File: config.mk
export PLATFORM = asap7
export DESIGN_NAME = mem_arbiter
export DESIGN_NICKNAME = d
export VERILOG_FILES = /design/src/rtl/mem_arb_pkg.sv /design/src/rtl/rr_picker.sv /design/src/rtl/mem_arbiter.sv
export SDC_FILE = /design/constraint.sdc
export NUM_CORES = 1
export LEC_CHECK = 0
export BUFFER_PORTS_ARGS = -buffer_cell BUFx3_ASAP7_75t_R
export CORE_AREA = 1 1 34 34.2
export CORNER = BC
export CTS_CLUSTER_DIAMETER = 30
export DETAILED_ROUTE_END_ITERATION = 12
export DIE_AREA = 0 0 35 35.2
export GPL_TIMING_DRIVEN = 0
export SYNTH_ARGS = -nofsm -noshare
export SYNTH_HDL_FRONTEND = slang
export SYNTH_HIERARCHICAL = 1
export SYNTH_MINIMUM_KEEP_SIZE = 0
export SYNTH_SLANG_ARGS = --single-unit
export TNS_END_PERCENT = 5
File: constraint.sdc
# times in ps, capacitances in fF
create_clock -name clk_i -period 850 [get_ports clk_i]
set_input_delay 0 -clock clk_i [delete_from_list [all_inputs] [get_ports clk_i]]
set_output_delay 0 -clock clk_i [all_outputs]
set_load 5 [all_outputs]
File: src/rtl/mem_arb_pkg.sv
// Shared types for the mem_ctrl line-port arbiter.
package mem_arb_pkg;

   typedef enum logic [2:0] {
      IDLE,
      ISSUE,
      WAIT_RD,
      WAIT_WR,
      DRAIN
   } state_t;

   // Counter must be able to hold rd_timeout itself.
   function automatic int tmo_cnt_w(input int rd_timeout);
      return $clog2(rd_timeout + 1);
   endfunction

endpackage

File: src/rtl/rr_picker.sv
// Round-robin selector: first asserted request at or after rr_ptr, wrapping.
module rr_picker #(
   parameter int num_req = 4
) (
   input  logic [num_req-1:0]         req,
   input  logic [$clog2(num_req)-1:0] rr_ptr,
   output logic [$clog2(num_req)-1:0] grant,
   output logic                       any
);

   localparam int IW = $clog2(num_req);

   logic [IW-1:0] idx;

   // Walk from the farthest offset down so the nearest valid one wins.
   always_comb begin
      grant = '0;
      any   = 1'b0;
      idx   = '0;
      for (int i = num_req - 1; i >= 0; i--) begin
         idx = rr_ptr + IW'(i);
         if (req[idx]) begin
            grant = idx;
            any   = 1'b1;
         end
      end
   end

endmodule

File: src/rtl/mem_arbiter.sv
// Shares one mem_ctrl cache-line port between num_req requesters,
// one command in flight, round-robin grant, read line routed back.
import mem_arb_pkg::*;

module mem_arbiter #(
   parameter int num_req    = 4,
   parameter int addr_width = 20,
   parameter int line_width = 128,
   parameter int rd_timeout = 4096
) (
   input  logic                             clk_i,
   input  logic                             rst_i,
   input  logic [num_req-1:0]               req_valid_i,
   input  logic [num_req-1:0]               req_we_i,
   input  logic [num_req*addr_width-1:0]    req_addr_i,
   input  logic [num_req*line_width-1:0]    req_wdata_i,
   output logic [num_req-1:0]               req_ready_o,
   output logic [num_req-1:0]               rsp_valid_o,
   output logic [line_width-1:0]            rsp_data_o,
   output logic                             busy_o,
   output logic                             timeout_o,
   input  logic                             mem_enabled_i,
   input  logic                             mem_ready_i,
   output logic [addr_width-1:0]            mem_addr_o,
   output logic                             mem_r_valid_o,
   output logic                             mem_w_valid_o,
   output logic [line_width-1:0]            mem_write_o,
   input  logic                             mem_r_valid_i,
   input  logic [line_width-1:0]            mem_read_i
);

   localparam int IW = $clog2(num_req);
   localparam int CW = tmo_cnt_w(rd_timeout);
   localparam logic [num_req-1:0] ONE = {{(num_req-1){1'b0}}, 1'b1};

   state_t        state, state_nxt;
   logic [IW-1:0] rr_ptr, gnt, sel;
   logic          any_vld, is_wr;
   logic [CW-1:0] tmo_cnt;
   logic          grant_fire, rd_done, rd_to;

   rr_picker #(.num_req(num_req)) u_pick (
      .req    (req_valid_i),
      .rr_ptr (rr_ptr),
      .grant  (sel),
      .any    (any_vld)
   );

   always_ff @(posedge clk_i or posedge rst_i) begin
      if (rst_i) state <= IDLE;
      else       state <= state_nxt;
   end

   always_comb begin
      state_nxt  = state;
      grant_fire = 1'b0;
      rd_done    = 1'b0;
      rd_to      = 1'b0;
      case (state)
         IDLE:
            if (mem_enabled_i && mem_ready_i && any_vld) begin
               grant_fire = 1'b1;
               state_nxt  = ISSUE;
            end
         ISSUE:   state_nxt = is_wr ? WAIT_WR : WAIT_RD;
         // Real data wins over the timeout if both land on the last cycle.
         WAIT_RD:
            if (mem_r_valid_i) begin
               rd_done   = 1'b1;
               state_nxt = DRAIN;
            end else if (tmo_cnt == CW'(rd_timeout - 1)) begin
               rd_to     = 1'b1;
               state_nxt = DRAIN;
            end
         WAIT_WR: if (mem_ready_i) state_nxt = DRAIN;
         DRAIN:   state_nxt = IDLE;
         default: state_nxt = IDLE;
      endcase
   end

   assign busy_o = (state != IDLE);

   always_ff @(posedge clk_i or posedge rst_i) begin
      if (rst_i) begin
         rr_ptr        <= '0;
         gnt           <= '0;
         is_wr         <= 1'b0;
         tmo_cnt       <= '0;
         req_ready_o   <= '0;
         rsp_valid_o   <= '0;
         rsp_data_o    <= '0;
         timeout_o     <= 1'b0;
         mem_addr_o    <= '0;
         mem_write_o   <= '0;
         mem_r_valid_o <= 1'b0;
         mem_w_valid_o <= 1'b0;
      end else begin
         req_ready_o   <= '0;
         rsp_valid_o   <= '0;
         mem_r_valid_o <= 1'b0;
         mem_w_valid_o <= 1'b0;
         tmo_cnt       <= (state == WAIT_RD) ? tmo_cnt + CW'(1) : '0;
         if (grant_fire) begin
            req_ready_o   <= ONE << sel;
            mem_addr_o    <= req_addr_i[int'(sel)*addr_width +: addr_width];
            mem_write_o   <= req_wdata_i[int'(sel)*line_width +: line_width];
            mem_r_valid_o <= ~req_we_i[sel];
            mem_w_valid_o <= req_we_i[sel];
            gnt           <= sel;
            is_wr         <= req_we_i[sel];
            rr_ptr        <= sel + IW'(1);
         end
         if (rd_done) begin
            rsp_data_o  <= mem_read_i;
            rsp_valid_o <= ONE << gnt;
         end
         if (rd_to) begin
            rsp_data_o  <= '0;
            rsp_valid_o <= ONE << gnt;
            timeout_o   <= 1'b1;
         end
      end
   end

endmodule

==> reports/qor.yml, run 1 <==
status:
  run_status: "finished, final reports clean"
timing:
  hold_viol_final: 0
  tns_ps: 0
  slew_viol_final: 0
  fin_ws_ps: 469
  relSlewSlack_pct: 30.8
  finalSetupViolCount: 0
  rsz0062_at_grt: "false"
  hold_ws_ps: 3.58
  fmax_mhz: 2630
  post-route-period-util_pct: 44.8
  post-route-min-period_ps: 381
  clock_skew_ps: 10.5
  tightest_slew_ps: 221
clock_network:
  clk_latency_ps: 73
  cts_buffers: 19
  cts_tree: "built"
  cts-root-buf: "BUFx8"
  cts_setup_buffers: 0
  path_clk_slew_ps: 17
  cts_resized: 0
  clock-sinks: 308
  htreeDepth: 1
  clockBufferDepth: 3
layout:
  drive_gt1_share_pct: 71.3
  num-fill-cells: 5306
  antennaDiodeCount: 0
  finalInstanceArea_sq_um: 515
  syn2layout_area_growth_pct: 82.4
  multi_input_area_sq_um: 139
  nets: 5637
  ff_latch_area_sq_um: 117
floorplan:
  ioPinCount: 1021
  die-area_sq_mm: 0.00123
  start_util_pct: 26.0
  die_h_um: 35.2
  fp.coreArea_sq_mm: 0.00109
  die_w_um: 35
  rows: 122
worst_setup_path:
  reg2reg_slack_ps: 469
  path_max_fanout: 10
  arrival_ps: 435
  startpoint_type: "flip-flop"
  timing.rr.start: "rr_ptr[1]"
  criticalPathCategory: "flip-flop to flip-flop"
  cp_num_buf_inv: 8
  cp.required_ps: 904
  crit_top_cell: "BUFx2"
  cp_cell_sequence: "INVx1 > NAND2x1 > AO21x1 > OA211x2 > BUFx2 > INVx1 > BUFx2 > BUFx2 > AO211x2 > BUFx2 > OA211x2 > BUFx2 > AO21x1 > BUFx2"
  slowest_delay_ps: 40
  endpoint_kind: "flip-flop"
  cpMaxStageDelayCell: "INVx1"
  critical-path-top-delay-family: "buffers and inverters"
  worstSetupStartpoint: "rr_ptr[1]"
synth:
  ys_seq_area_share_pct: 41.4
  ys_types: 26
  synth_most_common_cell: "DFFASRHQNx1"
  async_reset_ff_share_pct: 100
  ys.flop_type: "DFFASRHQNx1"
  avgSynthCellArea_sq_um: 0.139
  yosysWarnings: 33
  synth_largest_area_cell: "DFFASRHQNx1"
  synthTopCellsByCount: "308 x DFFASRHQNx1, 307 x INVx1, 303 x AND2x2, 303 x AO21x1, 280 x OA211x2"
  ys_ff_latch: 308
  netlist_area_sq_um: 282
  syn_inst: 2028
  synth_top_cell_area_share_pct: 41.4
  yosys-top-cells-area: "DFFASRHQNx1 41%, AO211x2 12%, OA211x2 12%"
min_path:
  hold_class: "input port to flip-flop"
  hp-start: "req_wdata_i[339]"
global_routing:
  grt_pass1_wl_mm: 18.1
  grt_usage_pct: 12.5
  grt_overflow: 0
  grt_max_degree: 50
  grt_pass1_vias: 27105
route:
  ant_nets: 0
  drc: 0
  drtPass1Iterations: 5
  drt_iter0_markers: 641
  m2_length_mm: 4.36
  finalWirelength_mm: 14.2
  num_vias: 33370
  wl_m3_mm: 6.25
  viasPerCell: 6.39
  wl_m4_mm: 2.45
  wl_per_cell_um: 2.72
power_and_ir_drop:
  pwr-share-comb_pct: 66.9
  ir_worst_vdd_mv: 2.31
  pwr-share-seq_pct: 23.1
  sw_frac_of_total_pct: 40.4
  power_switching_mw: 1.78
  p_leak_nw: 292
  p_per_area_mw_per_mm2: 8570
  power.share.clock_pct: 10.0
  p_int_mw: 2.63
  total_power_mw: 4.41
placed_design:
  port-buffer-count: 1020
  place_area_sq_um: 396
  place.gp.congestion: 0.647
  detailedPlace.worstSlack_ps: 506
  dp_hpwl_mm: 11.0
job:
  drv_cap: 0
## cells in the final DEF (no fill, tap or decap), types with 2 or more instances in the layout
| master | synthesis | routed |
|---|---|---|
| BUFx2 | 164 | 1686 |
| BUFx3 | 12 | 1032 |
| DFFASRHQNx1 | 308 | 308 |
| TIEHIx1 | 1 | 308 |
| INVx1 | 307 | 306 |
| AO21x1 | 303 | 303 |
| AND2x2 | 303 | 303 |
| OA211x2 | 280 | 280 |
| AO211x2 | 148 | 148 |
| NAND2x1 | 140 | 140 |
| BUFx16f | 0 | 23 |
| AND3x1 | 15 | 15 |
| OR3x1 | 9 | 9 |
| OA21x2 | 8 | 8 |
| OR4x1 | 5 | 5 |
| OAI21x1 | 5 | 5 |
| AND4x1 | 4 | 4 |
| BUFx8 | 0 | 4 |
| XOR2x2 | 3 | 3 |
| INVx5 | 0 | 3 |
| BUFx12 | 0 | 3 |
| AOI21x1 | 2 | 2 |
| OR2x2 | 2 | 2 |
| OR5x1 | 2 | 2 |
| NOR2x1 | 2 | 2 |
| INVx4 | 0 | 2 |
## power groups by stage
stage               clock network (mW)  logic [mW]  registers [mW]
floorplan                            0        1.65            1.03
finish                           0.442        2.95            1.02
detailed placement                   0        2.39            1.02
global placement                     0        2.38            1.05
global route                     0.462        3.04            1.03
CTS                              0.446        2.71            1.01
## sequential cells by signal (all words and copies together), names as in the netlist
name and cells:
state 3, mem_write_o 128, req_ready_o 4, timeout_o 1, rr_ptr 2, gnt 2, rsp_valid_o 4, tmo_cnt 13
mem_r_valid_o 1, mem_w_valid_o 1, mem_addr_o 20, rsp_data_o 128, is_wr 1
## metrics by stage
step | utilization [%] | std cells
4_1_cts | 42.2 | 4441
5_1_grt | 47.4 | 5220
3_5_place_dp | 36.5 | 3668
3_3_place_gp | 36.3 | 3661
2_1_floorplan | - | 2335
6_report | 47.4 | 5220
## logic make-up (layout without fill, tap and decap cells)
group           Yosys count  count (layout)  synth area share [%]
buf+inv                 485            3064                  9.44
other cells               1             308                0.0155
simple gates            482             482                  15.0
flops                   308             308                  41.4
xor+xnor                  4               4                 0.227
compound gates          748             748                  33.9
## final cells by class
cell class	count	area share, %
tie cells	308	2.62
repair buffers	2548	39.3
flip-flops and latches	308	22.7
clock buffers	24	1.28
well taps	306	1.73
inverters	308	2.63
clock inverters	7	0.218
plain buffers	177	2.56
multi-input cells	1234	26.9
## worst min-delay path: cells and delay by family
| family | cells | cell delay [ps] |
|---|---|---|
| AO/OA/AOI/OAI | 3 | 50 |
| buffers and inverters | 3 | 36 |
## path summary, 6_finish.rpt
path,depth (start not counted),to
hold reg to reg,1,timeout_o
hold / removal,6,mem_write_o[83]
max in group asynchronous,12,mem_addr_o[9]
setup reg to reg,14,mem_write_o[113]
setup / recovery,14,mem_write_o[113]
min in group asynchronous,9,mem_write_o[73]
## layer usage
metal	GRT usage, %	share of wire (%)	vias up
M7	0	0	-
M6	0.251	0.21	6
M5	6.20	7.9	12
M4	8.38	17	644
M3	22.6	44	3110
M2	24.9	31	17321
M1	-	-	12277
## repair_timing
item                                    in CTS  in global routing
endpoints found under the setup margin       0                  0
hold buffers                               742                779
hold endpoints to repair                   439                279
Note: power is estimated with default switching activity, not from simulation.
==> run 2: changes to the inputs <==
--- a/config.mk
+++ b/config.mk
@@ -6,11 +6,11 @@
 export NUM_CORES = 1
 export LEC_CHECK = 0
 export BUFFER_PORTS_ARGS = -buffer_cell BUFx3_ASAP7_75t_R
-export CORE_AREA = 1 1 34 34.2
+export CORE_AREA = 1 1 33.8 34
 export CORNER = BC
 export CTS_CLUSTER_DIAMETER = 30
 export DETAILED_ROUTE_END_ITERATION = 12
-export DIE_AREA = 0 0 35 35.2
+export DIE_AREA = 0 0 34.8 35
 export GPL_TIMING_DRIVEN = 0
 export SYNTH_ARGS = -nofsm -noshare
 export SYNTH_HDL_FRONTEND = slang
==> constraint.sdc (replaced) <==
# times in ps, capacitances in fF
create_clock -name clk_i -period 325 [get_ports clk_i]
set_input_delay 0 -clock clk_i [delete_from_list [all_inputs] [get_ports clk_i]]
set_output_delay 0 -clock clk_i [all_outputs]
set_load 5 [all_outputs]
==> reports/qor.yml, run 2 (same netlist as run 1, synthesis figures left out) <==
status:
  run_status: "finished, violations left"  # was finished, final reports clean
  violations: "negative hold slack"
floorplan:
  ioPinCount: 1021  # unchanged
  fp.coreArea_sq_mm: 0.00107  # was 0.00109 sq mm
  die_h_um: 35  # was 35.2 um
  start_util_pct: 26.4  # was 26.0%
  die-area_sq_mm: 0.00122  # was 0.00123 sq mm
  rows: 121  # was 122
  die_w_um: 34.8  # was 35 um
power_and_ir_drop:
  p_per_area_mw_per_mm2: 21600  # was 8570 mW/mm^2
  sw_frac_of_total_pct: 41.3  # was 40.4%
  pwr-share-comb_pct: 66.1  # was 66.9%
  p_int_mw: 6.61  # was 2.63 mW
  power_switching_mw: 4.65  # was 1.78 mW
  ir_worst_vdd_mv: 12.8  # was 2.31 mV
  pwr-share-seq_pct: 23.7  # was 23.1%
  p_leak_nw: 295  # was 292 nW
  power.share.clock_pct: 10.1  # was 10.0%
clock_network:
  cts-root-buf: "BUFx8"  # unchanged
  cts_buffers: 19  # unchanged
  clk_latency_ps: 71  # was 73 ps
  clockBufferDepth: 3  # unchanged
  path_clk_slew_ps: 15  # was 17 ps
  htreeDepth: 1  # unchanged
  clock-sinks: 308  # unchanged
  cts_tree: "built"  # unchanged
layout:
  multi_input_area_sq_um: 139  # unchanged
  final_cell_mix: "1,784 x BUFx2, 1,042 x BUFx3, 308 x DFFASRHQNx1, 308 x TIEHIx1, 304 x INVx1"  # was 1,686 x BUFx2, 1,032 x BUFx3, 308 x DFFASRHQNx1, 308 x TIEHIx1, 306 x INVx1
  top_regs: "mem_write_o x128, rsp_data_o x128, mem_addr_o x20"  # unchanged
  num-fill-cells: 4925  # was 5,306
  drive_gt1_share_pct: 72.0  # was 71.3%
  ff_latch_area_sq_um: 117  # unchanged
  final_common_cell: "BUFx2"  # unchanged
  syn2layout_area_growth_pct: 85.1  # was 82.4%
  stdcell_count: 5326  # was 5,220
  antennaDiodeCount: 0  # unchanged
  nets: 5744  # was 5,637
global_routing:
  grt_overflow: 0  # unchanged
  grt_max_degree: 75  # was 50
  grt_pass1_vias: 27051  # about the same
  grt_pass1_wl_mm: 18.5  # was 18.1 mm
  grt_usage_pct: 12.8  # was 12.5%
timing:
  post-route-period-util_pct: 96.3  # was 44.8%
  slew_viol_final: 0  # unchanged
  relSlewSlack_pct: 17.5  # was 30.8%
  hold_ws_ps: -15.1  # was 3.58 ps
  fmax_mhz: 3190  # was 2630 MHz
  post-route-min-period_ps: 313  # was 381 ps
  finalSetupViolCount: 0  # unchanged
  fin_ws_ps: 11.9  # was 469 ps
  clock_skew_ps: 7.04  # was 10.5 ps
  rsz0062_at_grt: "false"  # unchanged
  hold_viol_final: 112  # was 0
  tightest_slew_ps: 264  # was 221 ps
worst_setup_path:
  criticalPathCategory: "flip-flop to flip-flop"  # unchanged
  path_max_fanout: 10  # unchanged
  worst_r2r_path_depth: 12  # was 14
  arrival_ps: 374  # was 435 ps
  endpoint_kind: "flip-flop"  # unchanged
  startpoint_type: "flip-flop"  # unchanged
  cp.required_ps: 386  # was 904 ps
route:
  drt_iter0_markers: 614  # was 641
  num_vias: 34646  # was 33.4k
  drc: 0  # unchanged
  wl_per_cell_um: 2.77  # was 2.72 um
  viasPerCell: 6.51  # was 6.39
  finalWirelength_mm: 14.8  # was 14.2 mm
  drtPass1Iterations: 5  # unchanged
  ant_nets: 0  # unchanged
placed_design:
  detailedPlace.worstSlack_ps: -20.7  # was 506 ps
  dp_hpwl_mm: 11.0  # about the same
  placed_cells: 3662  # was 3,668
  place.gp.congestion: 0.683  # was 0.647
  port-buffer-count: 1020  # unchanged
min_path:
  hold_class: "input port to flip-flop"  # unchanged
  holdPathStages: 5  # was 6
job:
  drv_cap: 0  # unchanged
## run 2: area by class of cell
| type | count | share of cell area (%) |
|---|---|---|
| tie cells | 308 | 2.58 |
| clock buffers | 22 | 1.18 |
| multi-input cells | 1234 | 26.6 |
| well taps | 303 | 1.69 |
| flip-flops and latches | 308 | 22.4 |
| clock inverters | 11 | 0.335 |
| plain buffers | 177 | 2.56 |
| repair buffers | 2655 | 40.1 |
| inverters | 308 | 2.61 |
## run 2: power by group through the flow
| stage | clock network [mW] | registers (mW) | logic [mW] |
|---|---|---|---|
| 6_report | 1.14 | 2.67 | 7.45 |
| 3_5_place_dp | 0 | 2.69 | 6.24 |
| 2_1_floorplan | 0 | 2.66 | 4.32 |
| 4_1_cts | 1.15 | 2.66 | 6.88 |
| 3_3_place_gp | 0 | 2.71 | 6.23 |
| 5_1_grt | 1.19 | 2.70 | 7.67 |
## run 2: through the flow
step | total power, mW | TNS (ps) | area, sq um | utilization (%) | hold WS [ps]
finish | 11.3 | 0 | 522 | 48.8 | -15.1
global route | 11.6 | 0 | 522 | 48.8 | -19.7
CTS | 10.7 | 0 | 457 | 42.8 | -31.7
detailed placement | 8.93 | -1110 | 395 | 36.9 | 6.31
global placement | 8.93 | -25207 | 394 | 36.8 | 20.9
floorplan | 6.98 | 0 | 295 | - | 10.3
## run 2: timing repair
action,4_1_cts,5_1_grt
hold endpoints to repair,454,284
setup buffers,0,0
hold buffers,742,889
endpoints found under the setup margin,103,66
resized for setup,9,6
## run 2: final timing paths
path / endpoint / startpoint / slack (ps)
min in group asynchronous: rsp_data_o[0] / rst_i / 13
max in group asynchronous: mem_write_o[111] / rst_i / 117
worst min register to register: timeout_o / timeout_o / 38
worst max-delay path: mem_write_o[117] / rr_ptr[1] / 12
worst min-delay path: mem_write_o[19] / req_wdata_i[403] / -15
worst max register to register: mem_write_o[117] / rr_ptr[1] / 12
## run 2: critical path: stages, from the launching register on
cell and delay [ps]:
DFFASRHQNx1 43, INVx2 15, NAND2x1 8, AO21x1 14, OA211x2 27, BUFx2 26
BUFx2 34, BUFx2 33, AND2x2 21, AO211x2 16, BUFx2 12, OA211x2 24
AO21x1 16
## run 2: routing by layer
| metal | GRT usage (%) | vias up | wire length (um) |
|---|---|---|---|
| M4 | 8.57 | 670 | 2570 |
| M7 | 0 | - | 0 |
| M2 | 25.7 | 18023 | 4440 |
| M1 | - | 12493 | - |
| M3 | 23.0 | 3444 | 6530 |
| M5 | 6.04 | 10 | 1190 |
| M6 | 0.554 | 6 | 40 |
==> run 3: changes to the inputs <==
--- a/config.mk
+++ b/config.mk
@@ -6,15 +6,13 @@
 export NUM_CORES = 1
 export LEC_CHECK = 0
 export BUFFER_PORTS_ARGS = -buffer_cell BUFx3_ASAP7_75t_R
-export CORE_AREA = 1 1 33.8 34
+export CORE_AREA = 1 1 34 34.2
 export CORNER = BC
 export CTS_CLUSTER_DIAMETER = 30
 export DETAILED_ROUTE_END_ITERATION = 12
-export DIE_AREA = 0 0 34.8 35
+export DIE_AREA = 0 0 35 35.2
 export GPL_TIMING_DRIVEN = 0
 export SYNTH_ARGS = -nofsm -noshare
 export SYNTH_HDL_FRONTEND = slang
-export SYNTH_HIERARCHICAL = 1
-export SYNTH_MINIMUM_KEEP_SIZE = 0
 export SYNTH_SLANG_ARGS = --single-unit
 export TNS_END_PERCENT = 5
==> reports/qor.yml, run 3 <==
global_routing:
  grt_usage_pct: 12.5  # was 12.8%
  grt_max_degree: 99  # was 75
  grt_pass1_wl_mm: 18.4  # was 18.5 mm
  grt_pass1_vias: 27459  # was 27.1k
  grt_overflow: 0  # unchanged
synth:
  synth_compound_area_share_pct: 36.9  # was 33.9%
  synth_largest_area_cell: "DFFASRHQNx1"  # unchanged
  synthXorXnorAreaFrac_pct: 0.336  # was 0.227%
  synthTopCellsByCount: "308 x AND2x2, 308 x DFFASRHQNx1, 300 x INVx1, 155 x AO21x1, 154 x OA211x2"  # was 308 x DFFASRHQNx1, 307 x INVx1, 303 x AND2x2, 303 x AO21x1, 280 x OA211x2
  ys.flop_type: "DFFASRHQNx1"  # unchanged
  synth_comb_area_leader: "compound AO/OA/AOI/OAI gates"  # unchanged
  synth_fa_ha_area_share_pct: 0  # unchanged
  netlist_area_sq_um: 286  # was 282 sq um
  yosys-top-cells-area: "DFFASRHQNx1 41%, AO31x2 12%, AND2x2 9.4%"  # was DFFASRHQNx1 41%, AO211x2 12%, OA211x2 12%
  synth_top_cell_area_share_pct: 40.8  # was 41.4%
  ys_types: 35  # was 26
  avgSynthCellArea_sq_um: 0.147  # was 0.139 sq um
  yosysWarnings: 1  # was 33
  async_reset_ff_share_pct: 100  # unchanged
  synth-simple-area-share_pct: 11.0  # was 15.0%
  ys_seq_area_share_pct: 40.8  # was 41.4%
  syn_inst: 1943  # was 2,028
  ys_ff_latch: 308  # unchanged
min_path:
  hold_class: "input port to flip-flop"  # unchanged
clock_network:
  clockBufferDepth: 3  # unchanged
  htreeDepth: 1  # unchanged
  cts-root-buf: "BUFx8"  # unchanged
  cts_tree: "built"  # unchanged
  clock-sinks: 308  # unchanged
  path_clk_slew_ps: 15  # about the same
  cts_buffers: 19  # unchanged
  clk_latency_ps: 74  # was 71 ps
placed_design:
  place_area_sq_um: 398  # was 395 sq um
  place.gp.congestion: 0.680  # was 0.683
  port-buffer-count: 1018  # was 1,020
  dp_hpwl_mm: 10.9  # was 11.0 mm
layout:
  final_cell_mix: "1,723 x BUFx2, 1,071 x BUFx3, 308 x AND2x2, 308 x DFFASRHQNx1, 308 x TIEHIx1"  # was 1,784 x BUFx2, 1,042 x BUFx3, 308 x DFFASRHQNx1, 308 x TIEHIx1, 304 x INVx1
  ff_latch_area_sq_um: 117  # unchanged
  nets: 5615  # was 5,744
  antennaDiodeCount: 0  # unchanged
  final_common_cell: "BUFx2"  # unchanged
  final_core_util_pct: 48.1  # was 48.8%
  drive_gt1_share_pct: 71.4  # was 72.0%
  multi_input_area_sq_um: 138  # was 139 sq um
  top_regs: "mem_write_o x128, rsp_data_o x128, mem_addr_o x20"  # unchanged
  finalInstanceArea_sq_um: 522  # about the same
  num-fill-cells: 5107  # was 4,925
  syn2layout_area_growth_pct: 82.6  # was 85.1%
timing:
  finalSetupViolCount: 0  # unchanged
  relSlewSlack_pct: 8.04  # was 17.5%
  rsz0062_at_grt: "false"  # unchanged
  slew_viol_final: 0  # unchanged
  post-route-min-period_ps: 320  # was 313 ps
  hold_viol_final: 132  # was 112
  fmax_mhz: 3120  # was 3190 MHz
  tightest_slew_ps: 294  # was 264 ps
  post-route-period-util_pct: 98.6  # was 96.3%
  hold_ws_ps: -41.9  # was -15.1 ps
  clock_skew_ps: 9.56  # was 7.04 ps
status:
  run_status: "finished, violations left"  # unchanged
  violations: "negative hold slack"  # unchanged
worst_setup_path:
  endpoint_kind: "flip-flop"  # unchanged
  cp.required_ps: 390  # was 386 ps
  crit_top_cell: "BUFx2"  # unchanged
  path_max_fanout: 10  # unchanged
  cp_cell_sequence: "INVx2 > AOI221x1 > BUFx3 > BUFx3 > OA211x2 > AO21x1 > BUFx2 > AO221x1 > BUFx2 > BUFx2 > BUFx2"  # was INVx2 > NAND2x1 > AO21x1 > OA211x2 > BUFx2 > BUFx2 > BUFx2 > AND2x2 > AO211x2 > BUFx2 > OA211x2 > AO21x1
  slowest_delay_ps: 60  # was 43 ps
  startpoint_type: "flip-flop"  # unchanged
  cpMaxStageDelayCell: "DFFASRHQNx1"  # unchanged
  criticalPathCategory: "flip-flop to flip-flop"  # unchanged
  arrival_ps: 386  # was 374 ps
floorplan:
  die_h_um: 35.2  # was 35 um
  rows: 122  # was 121
  die-area_sq_mm: 0.00123  # was 0.00122 sq mm
  die_w_um: 35  # was 34.8 um
  ioPinCount: 1021  # unchanged
  start_util_pct: 26.4  # about the same
  fp.coreArea_sq_mm: 0.00109  # was 0.00107 sq mm
route:
  num_vias: 35072  # was 34.6k
  drt_iter0_markers: 728  # was 614
  wl_per_cell_um: 2.78  # was 2.77 um
  finalWirelength_mm: 14.5  # was 14.8 mm
  drc: 0  # unchanged
  drtPass1Iterations: 4  # was 5
  ant_nets: 0  # unchanged
  viasPerCell: 6.74  # was 6.51
power_and_ir_drop:
  pwr-share-seq_pct: 20.2  # was 23.7%
  ir_worst_vdd_mv: 8.57  # was 12.8 mV
  p_per_area_mw_per_mm2: 23000  # was 21,600 mW/mm^2
  pwr-share-comb_pct: 70.1  # was 66.1%
  power.share.clock_pct: 9.8  # was 10.1%
  sw_frac_of_total_pct: 40.4  # was 41.3%
  power_switching_mw: 4.85  # was 4.65 mW
  p_int_mw: 7.15  # was 6.61 mW
  p_leak_nw: 278  # was 295 nW
job:
  drv_cap: 0  # unchanged
==> run 3: cell types whose count changed after synthesis, moves of 4 or more <==
cell | previous run | this run
BUFx6f | 1 | 9
OA211x2 | 280 | 154
NAND2x1 | 140 | 8
AO211x2 | 148 | 0
AO21x1 | 303 | 155
BUFx2 | 164 | 133
OR4x1 | 5 | 1
BUFx3 | 12 | 53
AO221x1 | 1 | 150
INVx1 | 307 | 300
AND2x2 | 303 | 308
BUFx4f | 0 | 16
AO31x2 | 0 | 148
AO32x1 | 0 | 128
==> run 3: timing repair <==
action,in CTS,in global routing
hold buffers,723,867
setup buffers,0,0
endpoints found under the hold margin,509,288
endpoints found under the setup margin,0,0
gates resized for setup,0,0
==> run 3: logic make-up (layout without fill, tap and decap cells) <==
logic type             count (synthesis)  count (layout)
XOR/XNOR                               6               6
AND/OR/NAND/NOR                      355             355
flip-flops                           308             308
buffers and inverters                516            3160
AO/OA/AOI/OAI                        757             757
other                                  1             308
==> run 3: critical path, delay by kind of cell, from the launching register on <==
family                 cells  cell delay [ps]
AOI/OAI and AO/OA          4              101
buffers and inverters      7              141
DFF                        1               60
==> run 3: metal layers <==
layer	vias up	wire, um	track usage [%]
M1	12549	-	-
M2	18439	4520	26.8
M3	3399	6560	23.1
M4	681	2540	7.54
M5	4	846	4.61
M6	0	8	0.125
M7	-	0	0
==> run 3: layout make-up <==
cell class                 instances  share of cell area, %
buffer                           213                   3.45
clock buffer                      23                   1.24
clock inverter                    10                  0.249
inverter                         303                   2.56
multi-input combinational       1118                   26.4
sequential                       308                   22.4
tap                              306                   1.71
tie                              308                   2.58
timing repair buffer            2611                   39.4
==> run 3: stage by stage <==
stage,std cells,setup TNS [ps],power [mW],setup slack (ps),hold WS (ps)
global placement,3574,-24769,8.91,-120,16.3
global route,5200,0,12.3,2.76,-49.0
CTS,4333,0,10.9,41.2,-55.5
finish,5200,0,12.0,4.71,-41.9
floorplan,2250,0,6.94,34.5,5.36
detailed placement,3577,0,8.90,56.2,6.41
==> run 3: power by group through the flow <==
stage          Combinational [mW]  Clock [mW]  Sequential (mW)
2_1_floorplan                4.51           0             2.44
3_3_place_gp                 6.45           0             2.46
3_5_place_dp                 6.46           0             2.44
4_1_cts                      7.30        1.18             2.41
5_1_grt                      8.66        1.23             2.45
6_report                     8.41        1.17             2.42
==> run 3: path summary, 6_finish.rpt <==
path                                  start          endpoint  slack [ps]  cells after the start
min in group asynchronous             rst_i    mem_write_o[2]          14                      7
hold / removal             req_wdata_i[127]  mem_write_o[127]         -42                      3
setup / recovery                  rr_ptr[1]   mem_write_o[95]           5                     11
max in group asynchronous             rst_i  mem_write_o[122]          97                      9
setup reg to reg                  rr_ptr[1]   mem_write_o[95]           5                     11
hold reg to reg                      gnt[0]    rsp_valid_o[0]          46                      1
